<file path="src/rtl/usb_data_tx.sv">
// usb_data_tx: host-side ULPI transmit engine.
// Sends a DATA0/DATA1 packet on the ULPI link in this order:
// TX CMD carrying the PID, up to MAX_BYTES payload bytes, the CRC16 low
// and high bytes, and then one stp cycle.
// The PHY taking the bus (dir_i) before stp aborts the packet.
module usb_data_tx #(
  parameter int MAX_BYTES = 8
) (
  input  logic                   clk,
  input  logic                   rst,
  input  logic                   start_i,
  input  logic [3:0]             pid_i,
  input  logic [3:0]             len_i,
  input  logic [8*MAX_BYTES-1:0] payload_i,
  output logic                   ready_o,
  output logic                   done_o,
  output logic                   abort_o,
  input  logic                   dir_i,
  input  logic                   nxt_i,
  output logic [7:0]             data_o,
  output logic                   stp_o
);

  localparam logic [3:0] MaxLen = 4'(MAX_BYTES);

  typedef enum logic [2:0] {
    IDLE,
    TXCMD,
    DATA,
    CRC_LO,
    CRC_HI,
    STP
  } state_t;

  state_t                 state_q, state_d;
  logic [3:0]             pid_q, pid_d;
  logic [3:0]             len_q, len_d;
  logic [8*MAX_BYTES-1:0] payload_q, payload_d;
  logic [3:0]             idx_q, idx_d;
  logic [15:0]            crc_q, crc_d;
  logic                   done_q, done_d;
  logic                   abort_q, abort_d;

  logic [7:0]             curByte;
  logic [15:0]            txCrc;

  // USB CRC16 over one byte, bits taken LSB-first, poly 0x8005
  function automatic logic [15:0] crc16Byte(input logic [15:0] crcIn,
                                            input logic [7:0]  b);
    logic [15:0] c;
    logic        fb;
    c = crcIn;
    for (int i = 0; i < 8; i++) begin
      fb = b[i] ^ c[15];
      c  = {c[14:0], 1'b0} ^ (fb ? 16'h8005 : 16'h0000);
    end
    return c;
  endfunction

  // Select the payload byte at the current index; byte 0 sits in the top bits
  always_comb begin
    curByte = 8'h00;
    for (int i = 0; i < MAX_BYTES; i++) begin
      if (idx_q == 4'(i)) begin
        curByte = payload_q[8*(MAX_BYTES-1-i) +: 8];
      end
    end
  end

  // The transmitted CRC is the running register inverted and bit-reversed
  always_comb begin
    txCrc = 16'h0000;
    for (int i = 0; i < 16; i++) begin
      txCrc[i] = ~crc_q[15-i];
    end
  end

  // Next-state logic and ULPI outputs; only cycles with nxt_i high advance the packet
  always_comb begin
    state_d   = state_q;
    pid_d     = pid_q;
    len_d     = len_q;
    payload_d = payload_q;
    idx_d     = idx_q;
    crc_d     = crc_q;
    done_d    = 1'b0;
    abort_d   = 1'b0;
    data_o    = 8'h00;
    stp_o     = 1'b0;

    case (state_q)
      IDLE: begin
        if (start_i && !dir_i) begin
          pid_d     = pid_i;
          len_d     = (len_i > MaxLen) ? MaxLen : len_i;
          payload_d = payload_i;
          crc_d     = 16'hFFFF;
          idx_d     = 4'd0;
          state_d   = TXCMD;
        end
      end
      TXCMD: begin
        data_o = {4'b0100, pid_q};
        if (dir_i) begin
          state_d = IDLE;
          abort_d = 1'b1;
        end else if (nxt_i) begin
          state_d = (len_q != 4'd0) ? DATA : CRC_LO;
        end
      end
      DATA: begin
        data_o = curByte;
        if (dir_i) begin
          state_d = IDLE;
          abort_d = 1'b1;
        end else if (nxt_i) begin
          crc_d = crc16Byte(crc_q, curByte);
          idx_d = idx_q + 4'd1;
          if (idx_q == len_q - 4'd1) begin
            state_d = CRC_LO;
          end
        end
      end
      CRC_LO: begin
        data_o = txCrc[7:0];
        if (dir_i) begin
          state_d = IDLE;
          abort_d = 1'b1;
        end else if (nxt_i) begin
          state_d = CRC_HI;
        end
      end
      CRC_HI: begin
        data_o = txCrc[15:8];
        if (dir_i) begin
          state_d = IDLE;
          abort_d = 1'b1;
        end else if (nxt_i) begin
          state_d = STP;
        end
      end
      STP: begin
        stp_o   = 1'b1;
        state_d = IDLE;
        done_d  = 1'b1;
      end
      default: begin
        state_d = IDLE;
      end
    endcase
  end

  // State and datapath registers, cleared asynchronously by active-low rst
  always_ff @(posedge clk or negedge rst) begin
    if (!rst) begin
      state_q   <= IDLE;
      pid_q     <= 4'd0;
      len_q     <= 4'd0;
      payload_q <= '0;
      idx_q     <= 4'd0;
      crc_q     <= 16'hFFFF;
      done_q    <= 1'b0;
      abort_q   <= 1'b0;
    end else begin
      state_q   <= state_d;
      pid_q     <= pid_d;
      len_q     <= len_d;
      payload_q <= payload_d;
      idx_q     <= idx_d;
      crc_q     <= crc_d;
      done_q    <= done_d;
      abort_q   <= abort_d;
    end
  end

  assign ready_o = (state_q == IDLE) && !dir_i;
  assign done_o  = done_q;
  assign abort_o = abort_q;

endmodule
</file>
<file path="config.mk">
export PLATFORM = ihp-sg13g2
export DESIGN_NAME = usb_data_tx
export DESIGN_NICKNAME = d
export VERILOG_FILES = /design/src/rtl/usb_data_tx.sv
export SDC_FILE = /design/constraint.sdc
export NUM_CORES = 1
export LEC_CHECK = 0
export BUFFER_PORTS_ARGS = -buffer_cell sg13g2_buf_2
export CAP_MARGIN = 10
export CORE_MARGIN = 25
export CORE_UTILIZATION = 56
export CTS_CLUSTER_SIZE = 4
export DETAILED_ROUTE_END_ITERATION = 8
export GPL_ROUTABILITY_DRIVEN = 0
export PLACE_DENSITY = 0.85
export RECOVER_POWER = 100
export SLEW_MARGIN = 15
export SYNTH_ARGS = -nofsm -noshare
export SYNTH_HDL_FRONTEND = slang
export SYNTH_SLANG_ARGS = --single-unit
export TNS_END_PERCENT = 10
</file>
<file path="constraint.sdc">
create_clock -name clk -period 4.2 [get_ports clk]
set_clock_uncertainty 0.15 [all_clocks]
set_input_delay 0.84 -clock clk [delete_from_list [all_inputs] [get_ports clk]]
set_output_delay 0.84 -clock clk [all_outputs]
set_load 0.01 [all_outputs]
</file>
==> results.txt <==
Metal4 routed WL = 609 µm
setup repair after global routing missed its margin = no
clock transition at the registers of the reported paths = 0.04 ns
sequential fraction of design power = 52.6%
kind of launch point of the worst setup path = flip-flop
peak ir drop on the vdd network = 5.30 mV
average cell area after synthesis = 20.0 µm²
Metal3 routed wirelength = 7850 µm
number of antenna violations at the first check in global routing = 0
total power per unit cell area = 369 nW/µm²
later-pin clock latency in the skew report = 0.34 ns
largest net degree at the start of global routing = 17
maximum count of clock buffers along a single path = 2
number of setup violations in the final report = 0
switching share of total power = 27.3%
area of the multi-input gates = 3790 µm²
CTS tree = done
total via count in the routed design = 3718
Clock H-tree levels = 4
Mapped Nets = 533
largest family of logic cells by synthesized area = multiplexers
number of distinct library cells after synthesis = 36
crit path DAT = 1.89 ns
slowest stage cell, crit path = a221oi_1
clock period minus worst slack = 2.88 ns
critical path's most frequent cell = buf_1
final hold violations = 0
share of cell area taken by muxes after synthesis = 16.9%
cell internal power dissipation = 2.75 mW
post-route ant nets = 0
die outline area = 31600 µm²
total detailed-routing wirelength = 17400 µm
wire length per cell after detailed routing = 29.5 µm
list of cells traversed by the critical path = buf_1 > buf_1 > nor2_1 > a22oi_1 > inv_1 > a221oi_1 > nor3_1 > a21oi_1 > o21ai_1 > buf_1
vias in the first global route = 3952
Design Area, Final = 10200 µm²
buffer type at the clock tree root = buf_4
dpl cell area = 9800 µm²
worst endpoint required time = 3.21 ns
worst-path maximum fanout = 8
top cells by area, synth = dfrbpq_1, mux2_1, o21ai_1
family of cells with the greatest summed delay on the critical path = compound AO/OA/AOI/OAI gates
DR vias/cell = 6.28
CORE AREA = 15900 µm²
register area = 4750 µm²
stage delay of the slowest cell on the critical path = 0.30 ns
GR Util All Layers = 7.63%
XOR/XNOR share of the synthesized area = 4.61%
chip height = 178 µm
non-filler instance count after layout = 592
category of the most critical setup path = flip-flop to output pin
boundary pin count = 89
synthesized-area fraction occupied by and/or/nand/nor cells = 11.9%
count of inserted tapcells = 0
count of pins over their slew limit = 0
Clock Sink Count = 97
Logic pwr share = 33.2%
final-layout fill cell count = 753
post-cts repair resize count = 0
Min-Delay Path Class = flip-flop to flip-flop
worst-margin pin slew = 0.326 ns
Switch Pwr = 1.03 mW
starting utilization of the core area = 57.6%
most area-hungry cell type in the Yosys netlist = dfrbpq_1
most frequently used cell type in the post-synthesis netlist = dfrbpq_1
number of max-cap violations = 0
area fraction of the dominant cell type after synthesis = 52.0%
run status = finished, violations left
Pleak = 422 nW
failing checks = max-fanout violations
die span in x = 178 µm
Final Total Pwr = 3.78 mW
Seq cells post-synth = 97
length of the first detailed-routing pass in iterations = 4
total negative setup slack = 0 ns
# diodes = 0
ranking of synthesized cells by instance count = dfrbpq_1, mux2_1, o21ai_1
Total Nets Final = 656
kind of capture point of the worst setup path = output pin
total half-perimeter wirelength after legalization and detailed placement = 14000 µm
worst path bufs/invs = 4
Post-Place Cells = 560
standard-cell row count = 33
number of buffers added by the clock tree synthesis step = 17
detailed router's first-iteration violation count = 223
relative slew slack = 87.0%
Synth Cell Area = 9130 µm²
first-pass GRT wire length = 27000 µm
commonest register cell after synthesis = dfrbpq_1
share of final-layout standard cells stronger than drive strength 1 = 17.1%
Congestion Overflow GR = 0
routed length on Metal2 = 8990 µm
relative contribution of the clock network to total power = 14.2%
max-fanout violation count = 1
relative area change from synthesis to final layout = 12.1%
Post-CTS Repair Setup Buffers = 0
cts-stage hold buffer count = 0
number of remaining DRC errors = 0
count of mapped cells out of synthesis = 456
register area share after synthesis = 52.0%
Final Cycle Share = 68.7%
Yosys warning total = 1
area fraction in compound gates after synthesis = 8.19%
IO buf count = 88
maximum clock frequency = 347 MHz
-- final cells by class --
type                            instances  area share (%)
Clock buffer                           17            3.83
Clock inverter                         15           0.798
Inverter                               21            1.13
Multi-Input combinational cell        309            37.1
Sequential cell                        97            46.4
Timing Repair Buffer                  133            10.8
-- layout by cell type, fill, tap and decap left out --
master and n:
inv_2 1, nor3_2 1, nand3_1 20, nand2b_1 4, and2_2 1, nor2b_2 1
or2_1 3, nand4_1 1, nor3_1 8, nand2_1 30, nor2b_1 8, a21o_1 3
dfrbpq_1 97, mux4_1 1, buf_4 1, xor2_1 10, buf_2 75, nor4_1 4
mux2_1 81, a221oi_1 1, o21ai_1 35, a22oi_1 26, and2_1 11, buf_1 58
a21oi_2 1, and3_1 2, nand3b_1 7, nor2_2 1, mux2_2 2, nor2_1 18
or4_2 1, xnor2_1 19, a21oi_1 9, inv_1 35, buf_8 16
-- power by group through the flow --
stage          Clock [mW]  Combinational (mW)  Sequential (mW)
5_1_grt             0.579                1.38             2.03
6_report            0.536                1.26             1.99
3_5_place_dp            0                1.25             2.00
2_1_floorplan           0                1.04             1.92
3_3_place_gp            0                1.22             2.00
4_1_cts             0.545                1.26             1.99
-- path summary, 6_finish.rpt --
kind                            cells past startpoint     start  slack (ns)             to
worst max-delay path                               10  idx_q[2]        1.32      data_o[6]
worst min-delay path                                2  crc_q[3]        0.16       crc_q[3]
worst max register to register                     12  idx_q[2]        1.72      crc_q[15]
worst min register to register                      2  crc_q[3]        0.16       crc_q[3]
max in group asynchronous                           4       rst        2.47       crc_q[7]
min in group asynchronous                           1       rst        0.63  payload_q[45]
-- registers in the layout (all words and copies together), names as in the netlist --
register / cells
payload_q: 64
abort_o: 1
crc_q: 16
idx_q: 4
pid_q: 4
done_o: 1
len_q: 4
state_q: 3
-- cells by family after synthesis --
| family | Yosys count |
|---|---|
| AO/OA/AOI/OAI | 75 |
| XOR/XNOR | 29 |
| buffers and inverters | 50 |
| flip-flops | 97 |
| multiplexers | 84 |
| AND/OR/NAND/NOR | 121 |
-- routing by layer --
layer   vias up  part of all wire [%]  GRT usage, %
Metal5        -                     0             0
Metal4        0                   3.5         0.173
Metal2     1681                    52          18.9
Metal3      107                    45          12.2
Metal1     1930                     -             -
-- worst register-to-register path, stage delays in order (launching register included) --
cell      delay, ns
dfrbpq_1       0.23
buf_1          0.19
buf_1          0.19
nor2_1         0.12
a22oi_1        0.12
inv_1          0.05
a221oi_1       0.30
xnor2_1        0.30
xnor2_1        0.19
xnor2_1        0.13
xnor2_1        0.16
xnor2_1        0.11
o21ai_1        0.10
-- through the flow --
step	worst slack, ns	utilization, %	hold slack (ns)
6_report	1.32	64.5	0.155
4_1_cts	1.33	64.7	0.157
3_5_place_dp	1.70	61.8	0.147
5_1_grt	1.15	64.5	0.173
2_1_floorplan	2.03	-	0.125
3_3_place_gp	1.75	61.8	0.143
Power figures use the tool's default switching activity.
